==> src/rtl/ps2_pkg.sv <==
// Shared PS/2 definitions: transmitter state encoding, frame constants and timing helpers.
package ps2_pkg;

  typedef enum logic [2:0] {
    ST_IDLE,
    ST_INHIBIT,
    ST_REQ,
    ST_SHIFT,
    ST_ACK,
    ST_WAIT_IDLE,
    ST_DONE,
    ST_ERR
  } ps2_state_t;

  localparam int PS2_DATA_BITS   = 8;
  localparam int PS2_LAST_TX_BIT = 9;

  function automatic int cycles_from_us(input int freq, input int us);
    return int'((longint'(freq) * longint'(us)) / longint'(1_000_000));
  endfunction

endpackage

==> src/rtl/ps2_line_filter.sv <==
// Two-flop synchronizer plus stability filter for a PS/2 line; emits 1-cycle fall/rise pulses.
// The filtered level follows the line only after FILTER_LEN consecutive equal samples.
module ps2_line_filter #(
  parameter int FILTER_LEN = 8
) (
  input  logic clk,
  input  logic reset,
  input  logic raw,
  output logic level,
  output logic fall,
  output logic rise
);
  localparam int CNT_W = $clog2(FILTER_LEN + 1);

  logic             meta;
  logic             sync;
  logic [CNT_W-1:0] cnt;

  always_ff @(posedge clk) begin
    if (reset) begin
      meta  <= 1'b1;
      sync  <= 1'b1;
      level <= 1'b1;
      cnt   <= '0;
      fall  <= 1'b0;
      rise  <= 1'b0;
    end else begin
      meta <= raw;
      sync <= meta;
      fall <= 1'b0;
      rise <= 1'b0;
      // cnt tracks how many samples in a row have disagreed with the accepted level
      if (sync == level) begin
        cnt <= '0;
      end else if (cnt == CNT_W'(FILTER_LEN - 1)) begin
        level <= sync;
        cnt   <= '0;
        fall  <= level;
        rise  <= ~level;
      end else begin
        cnt <= cnt + 1'b1;
      end
    end
  end

endmodule

==> src/rtl/ps2_host_tx.sv <==
// PS/2 host-to-device transmitter: inhibit, request-to-send, device-clocked shift, ack check.
// Accepts one byte only in IDLE (tx_ready); tx_valid while busy is ignored.
module ps2_host_tx
  import ps2_pkg::*;
#(
  parameter int CLK_FREQ_HZ    = 50_000_000,
  parameter int INHIBIT_CYCLES = cycles_from_us(CLK_FREQ_HZ, 100),
  parameter int REQ_CYCLES     = 50,
  parameter int TIMEOUT_CYCLES = cycles_from_us(CLK_FREQ_HZ, 20_000),
  parameter int FILTER_LEN     = 8
) (
  input  logic       clk,
  input  logic       reset,
  input  logic [7:0] tx_data,
  input  logic       tx_valid,
  output logic       tx_ready,
  output logic       busy,
  output logic       tx_done,
  output logic       tx_error,
  input  logic       ps2_clk_i,
  input  logic       ps2_data_i,
  output logic       ps2_clk_oe,
  output logic       ps2_data_oe
);
  localparam int PH_MAX = (INHIBIT_CYCLES > REQ_CYCLES) ? INHIBIT_CYCLES : REQ_CYCLES;
  localparam int PH_W   = $clog2(PH_MAX + 1);
  localparam int TO_W   = $clog2(TIMEOUT_CYCLES + 1);
  localparam int BIT_W  = $clog2(PS2_LAST_TX_BIT + 2);

  ps2_state_t               state;
  ps2_state_t               state_nxt;
  logic [PH_W-1:0]          ph_cnt;
  logic [TO_W-1:0]          to_cnt;
  logic [BIT_W-1:0]         bitcnt;
  logic [PS2_DATA_BITS-1:0] shreg;
  logic                     par;
  logic                     data_q;
  logic                     data_meta;
  logic                     data_sync;
  logic                     clk_level;
  logic                     clk_fall;
  logic                     clk_rise;
  logic                     to_hit;
  logic                     in_frame;

  ps2_line_filter #(
    .FILTER_LEN(FILTER_LEN)
  ) u_clk_filter (
    .clk  (clk),
    .reset(reset),
    .raw  (ps2_clk_i),
    .level(clk_level),
    .fall (clk_fall),
    .rise (clk_rise)
  );

  // A simultaneous fall and rise would mean the filter lost track of its level.
  clk_edges_exclusive: assert property (@(posedge clk) disable iff (reset) !(clk_fall && clk_rise));

  always_ff @(posedge clk) begin
    if (reset) begin
      data_meta <= 1'b1;
      data_sync <= 1'b1;
    end else begin
      data_meta <= ps2_data_i;
      data_sync <= data_meta;
    end
  end

  assign in_frame = (state == ST_SHIFT) || (state == ST_ACK) || (state == ST_WAIT_IDLE);
  assign to_hit   = in_frame && (to_cnt == TO_W'(TIMEOUT_CYCLES - 1));

  always_ff @(posedge clk) begin
    if (reset) state <= ST_IDLE;
    else       state <= state_nxt;
  end

  always_comb begin
    state_nxt   = state;
    tx_ready    = 1'b0;
    busy        = 1'b1;
    tx_done     = 1'b0;
    tx_error    = 1'b0;
    ps2_clk_oe  = 1'b0;
    ps2_data_oe = 1'b0;
    case (state)
      ST_IDLE: begin
        tx_ready = 1'b1;
        busy     = 1'b0;
        if (tx_valid) state_nxt = ST_INHIBIT;
      end
      ST_INHIBIT: begin
        ps2_clk_oe = 1'b1;
        if (ph_cnt == PH_W'(INHIBIT_CYCLES - 1)) state_nxt = ST_REQ;
      end
      ST_REQ: begin
        ps2_clk_oe  = 1'b1;
        ps2_data_oe = 1'b1;
        if (ph_cnt == PH_W'(REQ_CYCLES - 1)) state_nxt = ST_SHIFT;
      end
      ST_SHIFT: begin
        ps2_data_oe = data_q;
        if (to_hit) state_nxt = ST_ERR;
        else if (clk_fall && bitcnt == BIT_W'(PS2_LAST_TX_BIT)) state_nxt = ST_ACK;
      end
      ST_ACK: begin
        if (to_hit) state_nxt = ST_ERR;
        else if (clk_fall) state_nxt = data_sync ? ST_ERR : ST_WAIT_IDLE;
      end
      ST_WAIT_IDLE: begin
        if (to_hit) state_nxt = ST_ERR;
        else if (clk_level && data_sync) state_nxt = ST_DONE;
      end
      ST_DONE: begin
        tx_done   = 1'b1;
        state_nxt = ST_IDLE;
      end
      ST_ERR: begin
        tx_error  = 1'b1;
        state_nxt = ST_IDLE;
      end
      default: state_nxt = ST_IDLE;
    endcase
  end

  always_ff @(posedge clk) begin
    if (reset) begin
      ph_cnt <= '0;
      to_cnt <= '0;
      bitcnt <= '0;
      shreg  <= '0;
      par    <= 1'b0;
      data_q <= 1'b0;
    end else begin
      ph_cnt <= ((state == ST_INHIBIT || state == ST_REQ) && state_nxt == state) ? ph_cnt + 1'b1 : '0;
      // Timeout only runs once the device owns the clock; REQ leaves it cleared.
      to_cnt <= in_frame ? to_cnt + 1'b1 : '0;

      if (state == ST_IDLE && tx_valid) begin
        shreg  <= tx_data;
        par    <= ~^tx_data;
        bitcnt <= '0;
        data_q <= 1'b1;
      end else if (state == ST_SHIFT && clk_fall && !to_hit) begin
        bitcnt <= bitcnt + 1'b1;
        if (bitcnt < BIT_W'(PS2_DATA_BITS)) begin
          data_q <= ~shreg[0];
          shreg  <= shreg >> 1;
        end else if (bitcnt == BIT_W'(PS2_DATA_BITS)) begin
          data_q <= ~par;
        end else begin
          data_q <= 1'b0;
        end
      end
    end
  end

endmodule

==> config.mk <==
export PLATFORM = ihp-sg13g2
export DESIGN_NAME = ps2_host_tx
export DESIGN_NICKNAME = d
export VERILOG_FILES = /design/src/rtl/ps2_pkg.sv /design/src/rtl/ps2_line_filter.sv /design/src/rtl/ps2_host_tx.sv
export SDC_FILE = /design/constraint.sdc
export NUM_CORES = 1
export LEC_CHECK = 0
export BUFFER_PORTS_ARGS = -buffer_cell sg13g2_buf_2
export CORE_MARGIN = 20
export CORE_UTILIZATION = 35
export CTS_BUF_LIST = sg13g2_buf_16
export DETAILED_ROUTE_END_ITERATION = 8
export GPL_ROUTABILITY_DRIVEN = 0
export SYNTH_ARGS = -nofsm -noshare
export SYNTH_HDL_FRONTEND = slang
export SYNTH_SLANG_ARGS = --single-unit
==> constraint.sdc <==
create_clock -name clk -period 1.64 [get_ports clk]
set_clock_uncertainty 0.15 [all_clocks]
set_input_delay 0.41 -clock clk [delete_from_list [all_inputs] [get_ports clk]]
set_output_delay 0.41 -clock clk [all_outputs]
set_load 0.02 [all_outputs]
==> ihp-sg13g2_excerpts/config.mk <==
# Some lines of ihp-sg13g2/config.mk
# A value set with ?= is a default, which the design's own settings replace.
export DONT_USE_CELLS += \
sg13g2_lgcp_1 \
sg13g2_sighold \
sg13g2_slgcp_1 \
sg13g2_dfrbp_2
export MIN_ROUTING_LAYER    ?= Metal2
export MAX_ROUTING_LAYER    ?= Metal5
==> ihp-sg13g2_excerpts/tech.lef <==
# Some lines of ihp-sg13g2/lef/sg13g2_tech.lef
LAYER Metal2
  TYPE ROUTING ;
  DIRECTION VERTICAL ;
  PITCH 0.48 ;
  WIDTH 0.20 ;
END Metal2
LAYER Metal3
  TYPE ROUTING ;
  DIRECTION HORIZONTAL ;
  PITCH 0.42 ;
  WIDTH 0.20 ;
END Metal3
LAYER Metal4
  TYPE ROUTING ;
  DIRECTION VERTICAL ;
  PITCH 0.48 ;
  WIDTH 0.20 ;
END Metal4
LAYER Metal5
  TYPE ROUTING ;
  DIRECTION HORIZONTAL ;
  PITCH 0.42 ;
  WIDTH 0.20 ;
END Metal5
# Some lines of ihp-sg13g2/lef/sg13g2_stdcell.lef
SITE CoreSite
  CLASS CORE ;
  SIZE 0.48 BY 3.78 ;
END CoreSite
==> ihp-sg13g2_excerpts/setRC.tcl <==
# Some lines of ihp-sg13g2/setRC.tcl
# Resistance in kohm and capacitance in pF, per um of wire. Final timing uses extracted values instead.
set_layer_rc -layer Metal2 -resistance 2.53519E-03 -capacitance 1.69121E-04
set_layer_rc -layer Metal3 -resistance 1.54329E-03 -capacitance 1.82832E-04
set_layer_rc -layer Metal4 -resistance 6.31424E-04 -capacitance 1.66454E-04
set_layer_rc -layer Metal5 -resistance 6.84051E-04 -capacitance 8.57431E-05
set_wire_rc -signal -resistance 2.07259E-03 -capacitance 1.73072E-04
set_wire_rc -clock -resistance 2.48603E-03 -capacitance 1.44812E-04
==> ihp-sg13g2_excerpts/cells.lib <==
/* An excerpt, not the whole library; the values are those that the flow read. Cells: for some kinds
   of gate, the type with the most total area after synthesis of the first run. It also covers part
   of the worst setup path after layout of the first run. Some of that path's arcs have their delay
   table, in full. Further tables are examples, with their first few index points only. Other cells,
   attributes and tables are omitted. */
/* ihp-sg13g2/lib/sg13g2_stdcell_typ_1p20V_25C.lib */
library (sg13g2_stdcell_typ_1p20V_25C) {
  delay_model : table_lookup;
  capacitive_load_unit (1,pf);
  leakage_power_unit : "1pW";
  time_unit : "1ns";
  voltage_unit : "1V";
  nom_temperature : 25;
  nom_voltage : 1.2;
  operating_conditions (sg13g2_stdcell_typ_1p20V_25C) {
    process : 1;
    temperature : 25;
    voltage : 1.2;
  }
  power_lut_template (POWER_7x7ds1) {
    variable_1 : input_transition_time;
    variable_2 : total_output_net_capacitance;
  }
  lu_table_template (TIMING_DELAY_7x7ds1) {
    variable_1 : input_net_transition;
    variable_2 : total_output_net_capacitance;
  }
  power_lut_template (passive_POWER_7x1ds1) {
    variable_1 : input_transition_time;
  }
  cell (sg13g2_buf_2) {
    area : 9.072;
    pin (X) {
      direction : "output";
      function : "A";
      max_capacitance : 0.6;
      timing () {
        related_pin : "A";
        timing_sense : positive_unate;
        timing_type : combinational;
        cell_rise (TIMING_DELAY_7x7ds1) {
          index_1 ("0.0186, 0.0966, 0.174, 0.3294, 0.6408, 1.263, 2.5074");
          index_2 ("0.001, 0.0468, 0.078, 0.1296, 0.216, 0.36, 0.6");
          values ( \
            "0.0560683, 0.126202, 0.169967, 0.241918, 0.362315, 0.562233, 0.895548", \
            "0.0935084, 0.164723, 0.20844, 0.280341, 0.400506, 0.601202, 0.934418", \
            "0.117733, 0.190429, 0.234213, 0.306203, 0.42641, 0.626761, 0.960431", \
            "0.152792, 0.229717, 0.272788, 0.344359, 0.46425, 0.664215, 0.997503", \
            "0.200937, 0.287749, 0.330368, 0.401223, 0.520785, 0.719891, 1.05289", \
            "0.26609, 0.368462, 0.411913, 0.48229, 0.601108, 0.800279, 1.13212", \
            "0.354724, 0.48041, 0.528316, 0.600564, 0.719995, 0.917843, 1.24889" \
          );
        }
      }
    }
    pin (A) {
      direction : "input";
      capacitance : 0.00261926;
    }
  }
  cell (sg13g2_dfrbpq_1) {
    area : 48.9888;
    cell_leakage_power : 510.516;
    pin (Q) {
      direction : "output";
      function : "IQ";
      max_capacitance : 0.3;
    }
    pin (CLK) {
      direction : "input";
      capacitance : 0.00276968;
      internal_power () {
        rise_power (passive_POWER_7x1ds1) {
          index_1 ("0.0186, 0.0966");
          values ( \
            "0.0110468, 0.0106605" \
          );
        }
      }
    }
    pin (D) {
      direction : "input";
      capacitance : 0.00141962;
    }
    pin (RESET_B) {
      direction : "input";
      capacitance : 0.00508666;
    }
    ff (IQ,IQN) {
      clear : "RESET_B'";
      clocked_on : "CLK";
      next_state : "D";
    }
  }
  cell (sg13g2_nand3_1) {
    area : 9.072;
    cell_leakage_power : 87.1848;
    pin (Y) {
      direction : "output";
      function : "!(A*B*C)";
      max_capacitance : 0.3;
    }
    pin (A) {
      direction : "input";
      capacitance : 0.00287977;
    }
    pin (B) {
      direction : "input";
      capacitance : 0.00300949;
    }
    pin (C) {
      direction : "input";
      capacitance : 0.00297917;
    }
  }
  cell (sg13g2_nand4_1) {
    area : 10.8864;
    pin (Y) {
      direction : "output";
      function : "!(A*B*C*D)";
      max_capacitance : 0.3;
      timing () {
        related_pin : "B";
        timing_sense : negative_unate;
        timing_type : combinational;
        cell_fall (TIMING_DELAY_7x7ds1) {
          index_1 ("0.0186, 0.0966, 0.174, 0.3294, 0.6408, 1.263, 2.5074");
          index_2 ("0.001, 0.0234, 0.039, 0.0648, 0.108, 0.18, 0.3");
          values ( \
            "0.0712232, 0.249198, 0.371532, 0.573904, 0.912287, 1.4768, 2.41725", \
            "0.0971045, 0.281225, 0.404159, 0.607289, 0.945852, 1.51009, 2.45048", \
            "0.115536, 0.311595, 0.435433, 0.638403, 0.97753, 1.54208, 2.48256", \
            "0.142168, 0.366828, 0.495835, 0.701153, 1.0408, 1.60588, 2.54714", \
            "0.179651, 0.458491, 0.602686, 0.821321, 1.16821, 1.73442, 2.67545", \
            "0.235331, 0.597597, 0.774187, 1.02576, 1.4034, 1.98936, 2.93715", \
            "0.322433, 0.80121, 1.02814, 1.34115, 1.78887, 2.44142, 3.4374" \
          );
        }
      }
    }
    pin (A) {
      direction : "input";
      capacitance : 0.00287103;
    }
    pin (B) {
      direction : "input";
      capacitance : 0.00301034;
    }
    pin (C) {
      direction : "input";
      capacitance : 0.00302907;
    }
    pin (D) {
      direction : "input";
      capacitance : 0.00299934;
    }
  }
  cell (sg13g2_nor2_1) {
    area : 7.2576;
    cell_leakage_power : 82.9235;
    pin (Y) {
      direction : "output";
      function : "!(A+B)";
      max_capacitance : 0.3;
      internal_power () {
        related_pin : "B";
        rise_power (POWER_7x7ds1) {
          index_1 ("0.0186, 0.0966, 0.174");
          index_2 ("0.001, 0.0234");
          values ( \
            "0.00214703, 0.00254861", \
            "0.00206685, 0.00230515", \
            "0.00221496, 0.00228389" \
          );
        }
      }
    }
    pin (A) {
      direction : "input";
      capacitance : 0.00304068;
    }
    pin (B) {
      direction : "input";
      capacitance : 0.00291906;
    }
  }
  cell (sg13g2_nor3_2) {
    area : 16.3296;
    pin (Y) {
      direction : "output";
      function : "!(A+B+C)";
      max_capacitance : 0.6;
      timing () {
        related_pin : "B";
        timing_sense : negative_unate;
        timing_type : combinational;
        cell_rise (TIMING_DELAY_7x7ds1) {
          index_1 ("0.0186, 0.0966, 0.174, 0.3294, 0.6408, 1.263, 2.5074");
          index_2 ("0.001, 0.0468, 0.078, 0.1296, 0.216, 0.36, 0.6");
          values ( \
            "0.0646975, 0.269395, 0.406645, 0.633352, 1.01275, 1.64505, 2.69874", \
            "0.0892436, 0.298488, 0.43628, 0.663492, 1.04352, 1.67575, 2.72967", \
            "0.103805, 0.324675, 0.46273, 0.689967, 1.07028, 1.70316, 2.75697", \
            "0.121817, 0.374676, 0.516109, 0.744561, 1.12484, 1.75806, 2.81241", \
            "0.144463, 0.459076, 0.61494, 0.853322, 1.23753, 1.87139, 2.92623", \
            "0.178861, 0.584793, 0.771326, 1.04058, 1.44919, 2.09473, 3.1501", \
            "0.233236, 0.762208, 1.00207, 1.33103, 1.8054, 2.50736, 3.5984" \
          );
        }
      }
    }
    pin (A) {
      direction : "input";
      capacitance : 0.00575969;
    }
    pin (B) {
      direction : "input";
      capacitance : 0.0057518;
    }
    pin (C) {
      direction : "input";
      capacitance : 0.00557185;
    }
  }
  cell (sg13g2_xor2_1) {
    area : 14.5152;
    cell_leakage_power : 184.817;
    pin (X) {
      direction : "output";
      function : "(A^B)";
      max_capacitance : 0.3;
    }
    pin (A) {
      direction : "input";
      capacitance : 0.00574527;
    }
    pin (B) {
      direction : "input";
      capacitance : 0.00513561;
    }
  }
}
==> Word-level counts from Yosys, hierarchy flattened <==
Cells that the tools add are included.
{ "word_totals": {"regBits": 60, "out_inout_bits": 6} }
{ "op_classes": {"addsub": 4, "magnitude_cmp": 1, "n_eq_ne": 15, "n_mux": 24, "bitwise": 6, "n_reduce_logical": 24} }
{ "ops": {"columns": ["cell", "n"], "rows": [
  ["$mux 3", 9],
  ["$mux 8", 3],
  ["$pmux 3 s7", 1],
  ["$add 20x1->20 const B", 1],
  ["$eq 20x20->1 const B", 1],
  ["$add 13x1->13 const B", 1],
  ["$eq 13x13->1 const B", 1],
  ["$eq 13x6->1 const B", 1],
  ["$eq 3x3->1 const B", 4],
  ["$reduce_or 2->1", 5],
  ["$mux 1", 9],
  ["$add 4x1->4 const B", 2],
  ["$eq 4x4->1 const B", 2],
  ["$reduce_xnor 8->1", 1],
  ["$logic_and 1x1->1", 7],
  ["$eq 3x2->1 const B", 2],
  ["$not 1->1", 6],
  ["$reduce_or 3->1", 2],
  ["$eq 4x3->1 const B", 1],
  ["$lt 4x4->1 const B", 1],
  ["$reduce_and 2->1", 2],
  ["$reduce_bool 2->1", 2],
  ["$eq 3x1->1 const B", 1],
  ["$eq 3x3->1", 1],
  ["other kinds (6)", 8]
]} }

==> Depth between registers and ports, before layout <==
Gate-level depths: netlist of the first run.
{ "depth": {"ltp_word": 10, "depth_mapped": 7, "mapped_depth_nobuf": 5} }

==> Cells and area by module <==
Synthesis of the first run repeated with hierarchy kept, for this count alone.
{ "unflattened": {"hier_cells": 343, "area_unflattened_um2": 5762.5} }
{ "modules_own_cells": {"columns": ["module", "n_inst", "cells_each", "area_each_um2", "seq_area_each_um2"], "rows": [
  ["ps2_host_tx", 1, 313, 5125.7, 2547.4],
  ["ps2_line_filter", 1, 30, 636.9, 440.9]
]} }

==> Worst setup path before layout of the first run <==
OpenSTA, ideal clock, no wires.
{ "synth_path": {"path_kind": "flip-flop to flip-flop", "from": "register to_cnt[0]", "to": "register data_q", "setup_ns": 0.125, "t_arrival_ns": 1.215, "t_required_ns": 1.365, "path_slack_ns": 0.150, "stages_incl_launch_ff": 7, "n_path_buf": 1, "period_less_slack_ns": 1.490, "path_cell_list": "dfrbpq_1 > nand4_1 > or4_1 > or3_2 > buf_8 > a221oi_1 > nor3_2"} }
{ "synth_via": {"elab_chain_cells": 5} }
{ "synth_rtl": {"columns": ["element", "line", "source"], "rows": [
  ["start: declaration", "ps2_host_tx.sv:33", "logic [TO_W-1:0] to_cnt;"],
  ["start signal: assignment", "ps2_host_tx.sv:137", "to_cnt <= in_frame ? to_cnt + 1'b1 : '0;"],
  ["$eq 20x20->1", "ps2_host_tx.sv:71", "assign to_hit = in_frame && (to_cnt == TO_W'(TIMEOUT_CYCLES - 1));"],
  ["$logic_and 1x1->1", "ps2_host_tx.sv:71", null],
  ["$logic_not 1->1", "ps2_host_tx.sv:144", "end else if (state == ST_SHIFT && clk_fall && !to_hit) begin"],
  ["$logic_and 1x1->1", "ps2_host_tx.sv:144", null],
  ["$reduce_bool 2->1 (no line)", null, null],
  ["end signal: assignment", "ps2_host_tx.sv:147", "data_q <= ~shreg[0];"],
  ["end signal: assignment", "ps2_host_tx.sv:150", "data_q <= ~par;"],
  ["end: declaration", "ps2_host_tx.sv:37", "logic data_q;"]
]} }
No other way between the ends.
A chain may end at the register's enable or synchronous reset.

==> Worst setup path after layout of the first run <==
{ "layout_path": {"from": "register to_cnt[0]", "to": "register shreg[1]"} }
{ "layout_via": {"elab_chain_cells": 6} }
{ "layout_rtl": {"columns": ["element", "line", "source"], "rows": [
  ["$eq 20x20->1", "ps2_host_tx.sv:71", null],
  ["$logic_and 1x1->1", "ps2_host_tx.sv:71", null],
  ["$logic_not 1->1", "ps2_host_tx.sv:144", null],
  ["$logic_and 1x1->1", "ps2_host_tx.sv:144", null],
  ["$reduce_bool 2->1 (no line)", null, null],
  ["$reduce_and 2->1 (no line)", null, null],
  ["end signal: assignment", "ps2_host_tx.sv:140", "shreg <= tx_data;"],
  ["end signal: assignment", "ps2_host_tx.sv:148", "shreg <= shreg >> 1;"],
  ["end: declaration", "ps2_host_tx.sv:35", "logic [PS2_DATA_BITS-1:0] shreg;"]
]} }
No other way between the ends.

==> Use of the excerpt's cells after synthesis of the first run <==
{ "synth_cells_by_type": {"columns": ["cell", "n", "total_area_um2"], "rows": [
  ["dfrbpq_1", 60, 2939.3],
  ["nor2_1", 47, 341.1],
  ["xor2_1", 21, 304.8],
  ["nand3_1", 21, 190.5],
  ["nor3_2", 7, 114.3],
  ["nand4_1", 9, 98.0],
  ["buf_2", 2, 18.1],
  ["types not in the excerpt (25)", 173, 1749.1],
  ["total", 340, 5755.3]
]} }

==> Cell delays on the worst setup path of the routed design of the first run <==
Extracted parasitics: loads include the wires, and delays are computed at the effective capacitance, not at the whole load.
{ "layout_path_start": {"path_kind": "flip-flop to flip-flop", "launch_clk_at_ns": 0.2038} }
{ "layout_arcs": {"columns": ["cell", "pins", "edges", "input_wire_delay_ns", "input_transition_ns", "fanout", "output_load_pF", "arc_delay_ns", "t_out_ns"], "rows": [
  ["dfrbpq_1", "CLK -> Q", "rise -> rise", 0.0000, 0.0220, 6, 0.0255, 0.2288, 0.4326],
  ["nand4_1", "B -> Y", "rise -> fall", 0.0003, 0.1092, 2, 0.0082, 0.1600, 0.5929],
  ["or4_1", "A -> X", "fall -> fall", 0.0001, 0.1293, 4, 0.0209, 0.2976, 0.8906],
  ["nor3_2", "B -> Y", "fall -> rise", 0.0004, 0.1035, 6, 0.0275, 0.2121, 1.1030],
  ["buf_2", "A -> X", "rise -> rise", 0.0005, 0.2098, 8, 0.0379, 0.1847, 1.2883],
  ["nor3_1", "A -> Y", "rise -> fall", 0.0007, 0.0896, 1, 0.0042, 0.0656, 1.3546],
  ["nor3_1", "B -> Y", "fall -> rise", 0.0000, 0.0417, 1, 0.0036, 0.1022, 1.4568]
]} }
{ "layout_capture": {"t_arrival_ns": 1.4569, "t_required_ns": 1.5656, "path_slack_ns": 0.1088} }

==> out/results.tsv, run 1 <==
metric	value	unit
status	complete, but fails checks	
violations	max-fanout violations	
ctsHoldBuffers	0	
hp-class	reg2reg	
power	4.224	mW
rsz0062_at_grt	no	
drcViolationCount	0	
path_clk_slew	20	ps
cts_max_level	4	
ys_ff_latch	60	
routed_via_density	5.620	
drv_fanout	1	
dp_slack	135.0	ps
period_minus_slack	1531	ps
worst_setup_path_start_kind	flip-flop	
drt-metal2-wl	4874	um
ir_drop	16.76	mV
grt.overflow.total	0	
ys_types	32	
fill_cells	930	
io_buffers	18	
hold_viol	0	
maxCapViolCount	0	
fp.dieH	168.2	um
stdcell_area	0.007158	mm^2
syn_area	0.005755	mm^2
multiInputGateArea	0.002647	mm^2
synthToLayoutAreaGrowth	24.37	%
min_period_over_period	0.9337	
yosysSeqAreaShare	0.5107	
routed_wl	8780	um
end_kind	flip-flop	
maxSlewViolCount	0	
grt_pass1_wl	14930	um
dp_hpwl	6467	um
first_iter_violations	146	
die_area	0.02830	mm^2
first_global_vias	2530	
clock_sinks	60	
p_leak	589.5	nW
synth-simple-area-share	0.2894	
critPathRequiredTime	1570	ps
rows	33	
synth_comb_area_leader	simple AND/OR/NAND/NOR gates	
critPathArrivalTime	1460	ps
synthXorXnorAreaFrac	0.1009	
syn_inst	340	
vias	2501	
ioPinCount	19	
relSlewSlack	0.8731	
setup_viol	0	
nNetsFinal	456	
start_util	0.3614	
antenna_found_initial	0	
dpl_cell_area	0.006365	mm^2
grt_max_degree	17	
die_w	168.2	um
synth_area_per_cell	16.93	um^2
cts_setup_buffers	0	
critical_path_class	reg2reg	
cts_made_buffers	17	
ant_nets	0	
worstSkewPairLatency	210	ps
whs	128.8	ps
dr.pass1.iters	4	
ys_warn_count	1	
post_cts_resized	0	
tns	0	ps
cts_root_buffer	buf_16	
cts_tree	done	
clockBufferDepth	2	
synthMuxAreaShare	0.006305	
fmax	653.1	MHz
fp.coreArea	0.01593	mm^2
drive_above_1_share	0.1079	
wl_metal3	3811	um
power_density	590.1	mW/mm^2
synth_compound_area_frac	0.06337	
wl_metal4	95	um
n_antenna_cell	0	
tapCellCount	0	
ff_latch_area	0.002939	mm^2
setup_slack	108.8	ps
worstMarginPinSlew	318.2	ps
grt_use_total	0.04523	
wl_per_cell	19.73	um
crit_fanout	8	
[power by group]
| group | internal [mW] | switching [mW] |
|---|---|---|
| Clock | 1.50 | 0.531 |
| Combinational | 0.0644 | 0.100 |
| Sequential | 2.02 | 0.0132 |
[kinds of logic (layout without fill, tap and decap cells)]
kind of cell | count (synthesis) | after routing
muxes | 2 | 2
and+or+nand+nor | 179 | 179
buffers and inverters | 19 | 65
DFF | 60 | 60
AOI/OAI and AO/OA | 39 | 39
xor gates and xnor gates | 40 | 40
other | 1 | 60
[per-stage QoR]
stage | util | std cells
after detailed placement | 0.3996 | 424
after global placement | 0.3996 | 424
after floorplan | - | 399
after global routing | 0.4494 | 445
after CTS | 0.4494 | 445
final | 0.4494 | 445
[synthesized netlist by cell type (all sizes together)]
cell type,instances,area (um^2)
o21ai,18,163.3
nor2,47,341.1
and4,4,58.06
a221oi,2,29.03
nand2,24,174.2
nand3,21,190.5
nand3b,1,12.70
inv,7,38.10
and3,5,63.50
or4,2,29.03
mux2,2,36.29
nand2b,12,114.3
nor3,21,241.3
tiehi,1,7.258
xor2,21,304.8
or3,2,27.22
dfrbpq,60,2939
xnor2,19,275.8
or2,6,54.43
a21oi,19,172.4
nor2b,5,48.99
and2,9,81.65
nand4,9,97.98
buf,12,123.4
nor4,11,130.6
[final cells by class]
cell class                 count  share of cell area
clock inverter                 4            0.003042
tie                           60             0.06084
timing repair buffer          37             0.04259
clock buffer                  17              0.1077
inverter                       7            0.005323
sequential                    60              0.4106
multi-input combinational    260              0.3698
[worst paths after layout]
kind	to	slack [ps]	cells past startpoint	from
max	shreg[1]$_SDFFE_PP0P_	110	6	to_cnt[0]$_SDFF_PP0_
min	u_clk_filter.sync$_SDFF_PP1_	130	1	u_clk_filter.meta$_SDFF_PP1_
max reg2reg	shreg[1]$_SDFFE_PP0P_	110	6	to_cnt[0]$_SDFF_PP0_
min reg2reg	u_clk_filter.sync$_SDFF_PP1_	130	1	u_clk_filter.meta$_SDFF_PP1_
[state kept, by name, summed over array words and instances (netlist names), 3 cells and up]
signal and count:
state 3, u_clk_filter.cnt 4, ph_cnt 13, shreg 8, bitcnt 4, to_cnt 20
[routing by layer]
metal	vias up	track usage	part of all wire
Metal1	1365	-	-
Metal2	1101	0.1146	0.56
Metal3	35	0.07138	0.43
Metal4	0	0	0.011
Metal5	-	0	0
[worst max-delay path, cell delays in order, from the launching register on]
cell,delay (ps)
dfrbpq_1,230
nand4_1,160
or4_1,300
nor3_2,210
buf_2,180
nor3_1,70
nor3_1,100
[cell usage in the layout (no fill, tap or decap)]
cell | netlist | layout
o21ai_1 | 18 | 18
and2_1 | 9 | 9
nor2b_2 | 1 | 1
xor2_1 | 21 | 21
inv_1 | 7 | 11
mux2_1 | 2 | 2
tiehi | 1 | 60
nand3_1 | 21 | 21
nor4_2 | 1 | 1
and3_1 | 5 | 5
or3_2 | 1 | 1
nor3_2 | 7 | 7
nand2b_2 | 1 | 1
nand2b_1 | 11 | 11
nor4_1 | 10 | 10
buf_2 | 2 | 20
nor2b_1 | 4 | 4
or4_1 | 2 | 2
nor2_1 | 47 | 47
nand4_1 | 9 | 9
a221oi_1 | 2 | 2
or2_1 | 6 | 6
nand2_1 | 24 | 24
buf_16 | 0 | 17
nor3_1 | 14 | 14
buf_1 | 8 | 17
dfrbpq_1 | 60 | 60
xnor2_1 | 19 | 19
a21oi_1 | 19 | 19
or3_1 | 1 | 1
and4_1 | 4 | 4
nand3b_1 | 1 | 1
(Power assumes the default switching activity.)
==> run 2, diff against run 1 <==
ABC_AREA = 1   (was unset)
==> run 2 against run 1 <==
Against the previous run:
- the run ends with max-fanout violations, negative setup slack unresolved
- setup slack got worse by 170 ps
- fmax shrank 10%
- die area fell by 4.2%
- global-route usage rose by 0.094 points
- synthesized area fell by 5.5%
- critical path type unchanged
- largest cell class unchanged
- largest power group unchanged
==> out/results.tsv, run 2 <==
metric	value	unit	change
critical_path_class	reg2reg		
clockBufferDepth	2		unchanged
stdcell_area	0.007459	mm^2	+4.2%
antenna_found_initial	0		unchanged
crit_path_top_delay_cell	dfrbpq_1		
synth_comb_area_leader	simple AND/OR/NAND/NOR gates		
wl_per_cell	18.12	um	-8.2%
r2r_end	to_cnt[19]$_SDFF_PP0_		
synth_top_area_share	0.5404		+0.02965
synthMuxAreaShare	0		-0.006305
cp_top_family	simple AND/OR/NAND/NOR gates		
relSlewSlack	0.9082		+0.03513
reg2reg_depth	12		+6
die_area	0.02711	mm^2	-4.2%
setup_slack	-63.29	ps	-172.1 ps
grt_pass1_wl	14180	um	-5.0%
synthXorXnorAreaFrac	0.05070		-0.05018
cts_made_buffers	17		unchanged
first_global_vias	2565		+1.4%
io_buffers	18		unchanged
end_kind	flip-flop		
maxSlewViolCount	0		unchanged
routed_via_density	5.036		-10%
crit_path_cell_trace	inv_1 > nor3_2 > nand4_1 > nor3_2 > nand3_1 > nor3_2 > nand3_1 > buf_1 > nor3_2 > nand2_2 > nand2b_2 > nor2b_2		
cts_root_buffer	buf_16		
hold_depth	1		unchanged
ys_ff_latch	60		unchanged
dpl_cell_area	0.006227	mm^2	-2.2%
ys_types	26		-19%
start_util	0.3617		+0.0003698
worstMarginPinSlew	230.1	ps	-88.08 ps
layout_commonest_cell	tiehi		
synth_area_leaders	dfrbpq_1, nor3_1, nor2_1		
p_leak	514.7	nW	-13%
synth_compound_area_frac	0.05069		-0.01268
grt_use_total	0.04617		+0.0009414
syn_area	0.005440	mm^2	-5.5%
fmax	587.1	MHz	-10%
clock_sinks	60		unchanged
cts_max_level	4		unchanged
critPathArrivalTime	1640	ps	+180 ps
hold_start	u_clk_filter.meta$_SDFF_PP1_		
ys_warn_count	1		unchanged
cpMostUsedCell	nor3_2		
fp.dieH	164.7	um	-2.1%
dp_slack	-53.69	ps	-188.7 ps
n_antenna_cell	0		unchanged
rsz0062_at_grt	yes		
dp_hpwl	6277	um	-2.9%
power_density	581.6	mW/mm^2	-1.4%
ioPinCount	19		unchanged
drv_fanout	1		unchanged
whs_endpoint	u_clk_filter.sync$_SDFF_PP1_		
violations	max-fanout violations, negative setup slack		
hold_viol	0		unchanged
cts_tree	done		
worstSkewPairLatency	210	ps	about the same
die_w	164.7	um	-2.1%
ir_drop	6.262	mV	-63%
cp_num_buf_inv	2		+1
tapCellCount	0		unchanged
fill_cells	869		-6.6%
critPathRequiredTime	1580	ps	about the same
period_minus_slack	1703	ps	+172.1 ps
synth_area_per_cell	15.45	um^2	-8.7%
synthToLayoutAreaGrowth	37.12	%	
first_iter_violations	99		-32%
yosysSeqAreaShare	0.5404		+0.02965
synth-simple-area-share	0.3009		+0.01146
setup_viol	11		+11
synth_top_area_cell	dfrbpq_1		
ant_nets	0		unchanged
status	complete, but fails checks		
maxCapViolCount	0		unchanged
r2r-start	to_cnt[2]$_SDFF_PP0_		
crit_fanout	4		-4
regMostFlops	to_cnt		
hp-class	reg2reg		
nNetsFinal	507		+11%
routed_wl	8986	um	+2.3%
cpPeakStageDelay	180	ps	-120 ps
yosys_most_used_dff	dfrbpq_1		
dr.pass1.iters	4		unchanged
ff2ff_setup_slack	-60	ps	-170 ps
vias	2498		-0.12%
min_period_over_period	1.039		+0.1049
grt.overflow.total	0		unchanged
path_clk_slew	20	ps	about the same
largestRegisters	to_cnt: 20 flops, ph_cnt: 13 flops, shreg: 8 flops		
final_cell_mix	tiehi, dfrbpq_1, nor2_1		
fp.coreArea	0.01504	mm^2	-5.6%
grt_max_degree	17		unchanged
rows	32		-3.0%
drive_above_1_share	0.2036		+0.09576
drcViolationCount	0		unchanged
largest_reg_flops	20		unchanged
worst_setup_path_start_kind	flip-flop		
ys_top_cells_by_count	dfrbpq_1, nor2_1, nor3_1, inv_1, nand2_1		
syn_inst	352		+3.5%
==> run 2: worst max path at each step <==
stage                              start                    end  slack, ps  depth (start not counted)
floorplan           to_cnt[0]$_SDFF_PP0_  to_cnt[19]$_SDFF_PP0_        -60                         11
global placement    to_cnt[0]$_SDFF_PP0_  to_cnt[17]$_SDFF_PP0_         20                         12
detailed placement  to_cnt[0]$_SDFF_PP0_  to_cnt[17]$_SDFF_PP0_        -50                         12
CTS                 to_cnt[1]$_SDFF_PP0_  to_cnt[19]$_SDFF_PP0_        -80                         12
global route        to_cnt[0]$_SDFF_PP0_  to_cnt[19]$_SDFF_PP0_       -170                         12
finish              to_cnt[2]$_SDFF_PP0_  to_cnt[19]$_SDFF_PP0_        -60                         12
==> run 2: kinds of logic (layout without fill, tap and decap cells) <==
family | Yosys count | after routing
AND/OR/NAND/NOR | 189 | 189
AO/OA/AOI/OAI | 29 | 29
XOR/XNOR | 19 | 19
buffers and inverters | 54 | 139
flip-flops | 60 | 60
other | 1 | 60
==> run 2: area by class of cell <==
cell class,instances,area [um^2],share of cell area
flip-flops and latches,60,2943,0.3946
clock inverters,4,21.77,0.002919
tie cells,60,435.5,0.05838
multi-input cells,237,2435,0.3264
clock buffers,17,771.1,0.1034
inverters,48,270.3,0.03624
repair buffers,70,582.4,0.07808
==> run 2: timing repair <==
item / 4_1_cts / 5_1_grt
setup buffers: 4 / 18
hold buffers: 0 / 0
setup endpoints to repair: 4 / 31
pin swaps: 5 / 16
resized for setup: 4 / 47
==> run 2: power by group <==
part           switching [mW]  internal (mW)
clock                   0.544           1.50
combinational           0.159         0.0976
sequential             0.0141           2.03
==> run 2: stage by stage <==
step	std cells	utilization	power (mW)	setup TNS [ps]	hold WS [ps]
2_1_floorplan	411	-	2.193	-107.2	95.57
3_3_place_gp	453	0.4141	2.265	0	106.0
3_5_place_dp	453	0.4141	2.270	-88.13	104.7
4_1_cts	478	0.4696	4.331	-727.8	111.9
5_1_grt	496	0.4960	4.458	-3063	123.1
6_report	496	0.4960	4.338	-225.9	111.0
==> run 2: layer usage <==
| layer | wire length, um | global-route usage |
|---|---|---|
| Metal5 | 0 | 0 |
| Metal2 | 5137 | 0.1169 |
| Metal4 | 157 | 0.0001699 |
| Metal3 | 3691 | 0.07263 |
==> run 3, diff against run 2 <==
CELL_PAD_IN_SITES_DETAIL_PLACEMENT = 0   (was unset)
CELL_PAD_IN_SITES_GLOBAL_PLACEMENT = 2   (was unset)
PLACE_DENSITY_LB_ADDON = 0.1   (was unset)
clock period = 1.5 ns   (was 1.64 ns; I/O delays follow)
==> run 3 against run 2 <==
Against the previous run:
- the run still ends with max-fanout violations, negative setup slack unresolved
- register-to-register slack worse by 80 ps
- first-iteration DRC count is 40% lower
- non-clock buffer count is 55 higher
- final area is 8.9% higher
- fmax is 3.7% higher
- combinational power is 26% higher
- utilization is 4.4 points higher
- sequential power is 9% higher
- routed wire length is 4.2% higher
- sequential share of layout area is 3.2 points lower
- critical path depth is 3 higher
- sequential cell count stayed put
- critical path type unchanged
- largest cell class unchanged
==> out/results.tsv, run 3 (synthesis gave the netlist of run 2 again) <==
metric	value	unit	change
grt.overflow.total	0		unchanged
vias	2650		+6.1%
drt-metal2-wl	5374	um	+4.6%
path_clk_slew	20	ps	about the same
drcViolationCount	0		unchanged
grt_use_total	0.05215		+0.005980
drv_fanout	1		unchanged
routed_via_density	4.715		-6.4%
first_iter_violations	59		-40%
worstMarginPinSlew	214.9	ps	-15.22 ps
routed_wl	9359	um	+4.2%
wl_metal4	99	um	-37%
grt_max_degree	17		unchanged
wl_metal3	3884	um	+5.2%
violations	max-fanout violations, negative setup slack		
swShare	0.1698		+0.004512
layout_commonest_cell	buf_1		
stdcell_area	0.008119	mm^2	+8.9%
rsz0062_at_grt	yes		
cts_tree	done		
tapCellCount	0		unchanged
antenna_found_initial	0		unchanged
p_int	4.016	mW	+11%
relSlewSlack	0.9143		+0.006071
grt_pass1_wl	15980	um	+13%
fp.coreArea	0.01504	mm^2	unchanged
crit_path_top_delay_cell	dfrbpq_2		
n_antenna_cell	0		unchanged
end_kind	flip-flop		
die_w	164.7	um	unchanged
tns	-3255	ps	-3029 ps
fin_cells	562		+13%
cts_made_buffers	17		unchanged
fmax	608.6	MHz	+3.7%
setup_slack	-143.1	ps	-79.77 ps
nNetsFinal	562		+11%
ir_drop	15.87	mV	+150%
pwr-share-seq	0.461		-0.009
dp_hpwl	6884	um	+9.7%
rows	32		unchanged
clkPwrFrac	0.472		about the same
cts_max_level	4		unchanged
dr.pass1.iters	4		unchanged
clock_sinks	60		unchanged
start_util	0.3617		unchanged
critPathRequiredTime	1420	ps	-160 ps
wl_per_cell	16.65	um	-8.1%
synthToLayoutAreaGrowth	49.27	%	
regMostFlops	to_cnt		
crit_path_cell_trace	nand2_2 > nor3_2 > buf_1 > buf_2 > nand2_2 > nor2b_2 > nand4_1 > buf_4 > buf_8 > nand2_2 > inv_2 > a21oi_2 > buf_8 > nor3_2 > nor3_2		
die_area	0.02711	mm^2	unchanged
status	complete, but fails checks		
dp_slack	-190.2	ps	-136.5 ps
crit_fanout	5		+1
maxCapViolCount	0		unchanged
hp-class	reg2reg		
critical_path_class	reg2reg		
io_buffers	18		unchanged
p_leak	474.0	nW	-7.9%
top_layer	Metal4		
final_cell_mix	buf_1, tiehi, dfrbpq_1		
hold_viol	0		unchanged
p_sw	0.8213	mW	+15%
ioPinCount	19		unchanged
fp.dieH	164.7	um	unchanged
worst_setup_path_start_kind	flip-flop		
worstSkewPairLatency	210	ps	about the same
critPathArrivalTime	1570	ps	-70 ps
setup_viol	30		+19
largest_reg_flops	20		unchanged
dp.cells	506		+12%
maxSlewViolCount	0		unchanged
drive_above_1_share	0.2473		+0.04370
largestRegisters	to_cnt: 20 flops, ph_cnt: 13 flops, shreg: 8 flops		
min_period_over_period	1.095		+0.05678
clockBufferDepth	2		unchanged
cpPeakStageDelay	180	ps	about the same
ant_nets	0		unchanged
period_minus_slack	1643	ps	-60.23 ps
cts_root_buffer	buf_16		
first_global_vias	2895		+13%
power_density	595.9	mW/mm^2	+2.5%
dpl_cell_area	0.006721	mm^2	+7.9%
p_comb_frac	0.067		+0.008
==> run 3: cell types whose count changed in the layout (fill, tap and decap cells not counted), sizes merged <==
cell  delta
buf     +55
inv     +11
==> run 3: metal layers <==
metal	track usage	vias up
Metal5	0	-
Metal1	-	1538
Metal4	0	0
Metal2	0.1325	1091
Metal3	0.08180	21
==> run 3: cell type report <==
class / count / area (um^2)
Clock inverter: 15 / 81.65
Tie cell: 60 / 435.5
Clock buffer: 17 / 771.1
Timing Repair Buffer: 125 / 1083
Inverter: 48 / 286.7
Fill cell: 886 / 6918
Sequential cell: 60 / 2947
Multi-Input combinational cell: 237 / 2515
==> run 3: metrics by stage <==
step                total power [mW]  hold slack, ps    util
floorplan                      2.412           95.57       -
global placement               2.516           106.5  0.4469
detailed placement             2.519           109.6  0.4469
CTS                            4.840           116.1  0.5216
global route                   5.005           120.7  0.5399
finish                         4.838           113.5  0.5399
==> run 3: worst max-delay path: cells and delay by family, from the launching register on <==
kind            cells  cell delay (ps)
buf+inv             6              520
simple gates        8              520
flops               1              180
compound gates      1              140
==> run 3: power groups by stage <==
stage          logic [mW]  registers [mW]  clock network [mW]
6_report            0.323            2.23                2.28
5_1_grt             0.365            2.23                2.41
4_1_cts             0.282            2.23                2.33
3_5_place_dp        0.276            2.24                   0
3_3_place_gp        0.274            2.24                   0
2_1_floorplan       0.170            2.24                   0
==> run 3: what timing repair did <==
item                                    4_1_cts  5_1_grt
cloned                                        0        0
gates resized for setup                      17       60
pin swaps                                     7       13
setup buffers                                29       13
hold buffers                                  0        0
endpoints found under the setup margin       33       44
==> run 3: worst paths after layout <==
path / from / endpoint / slack (ps) / cells past startpoint
setup / recovery: to_cnt[0]$_SDFF_PP0_ / shreg[4]$_SDFFE_PP0P_ / -140 / 15
setup reg to reg: to_cnt[0]$_SDFF_PP0_ / shreg[4]$_SDFFE_PP0P_ / -140 / 15
hold reg to reg: u_clk_filter.meta$_SDFF_PP1_ / u_clk_filter.sync$_SDFF_PP1_ / 110 / 1
hold / removal: u_clk_filter.meta$_SDFF_PP1_ / u_clk_filter.sync$_SDFF_PP1_ / 110 / 1
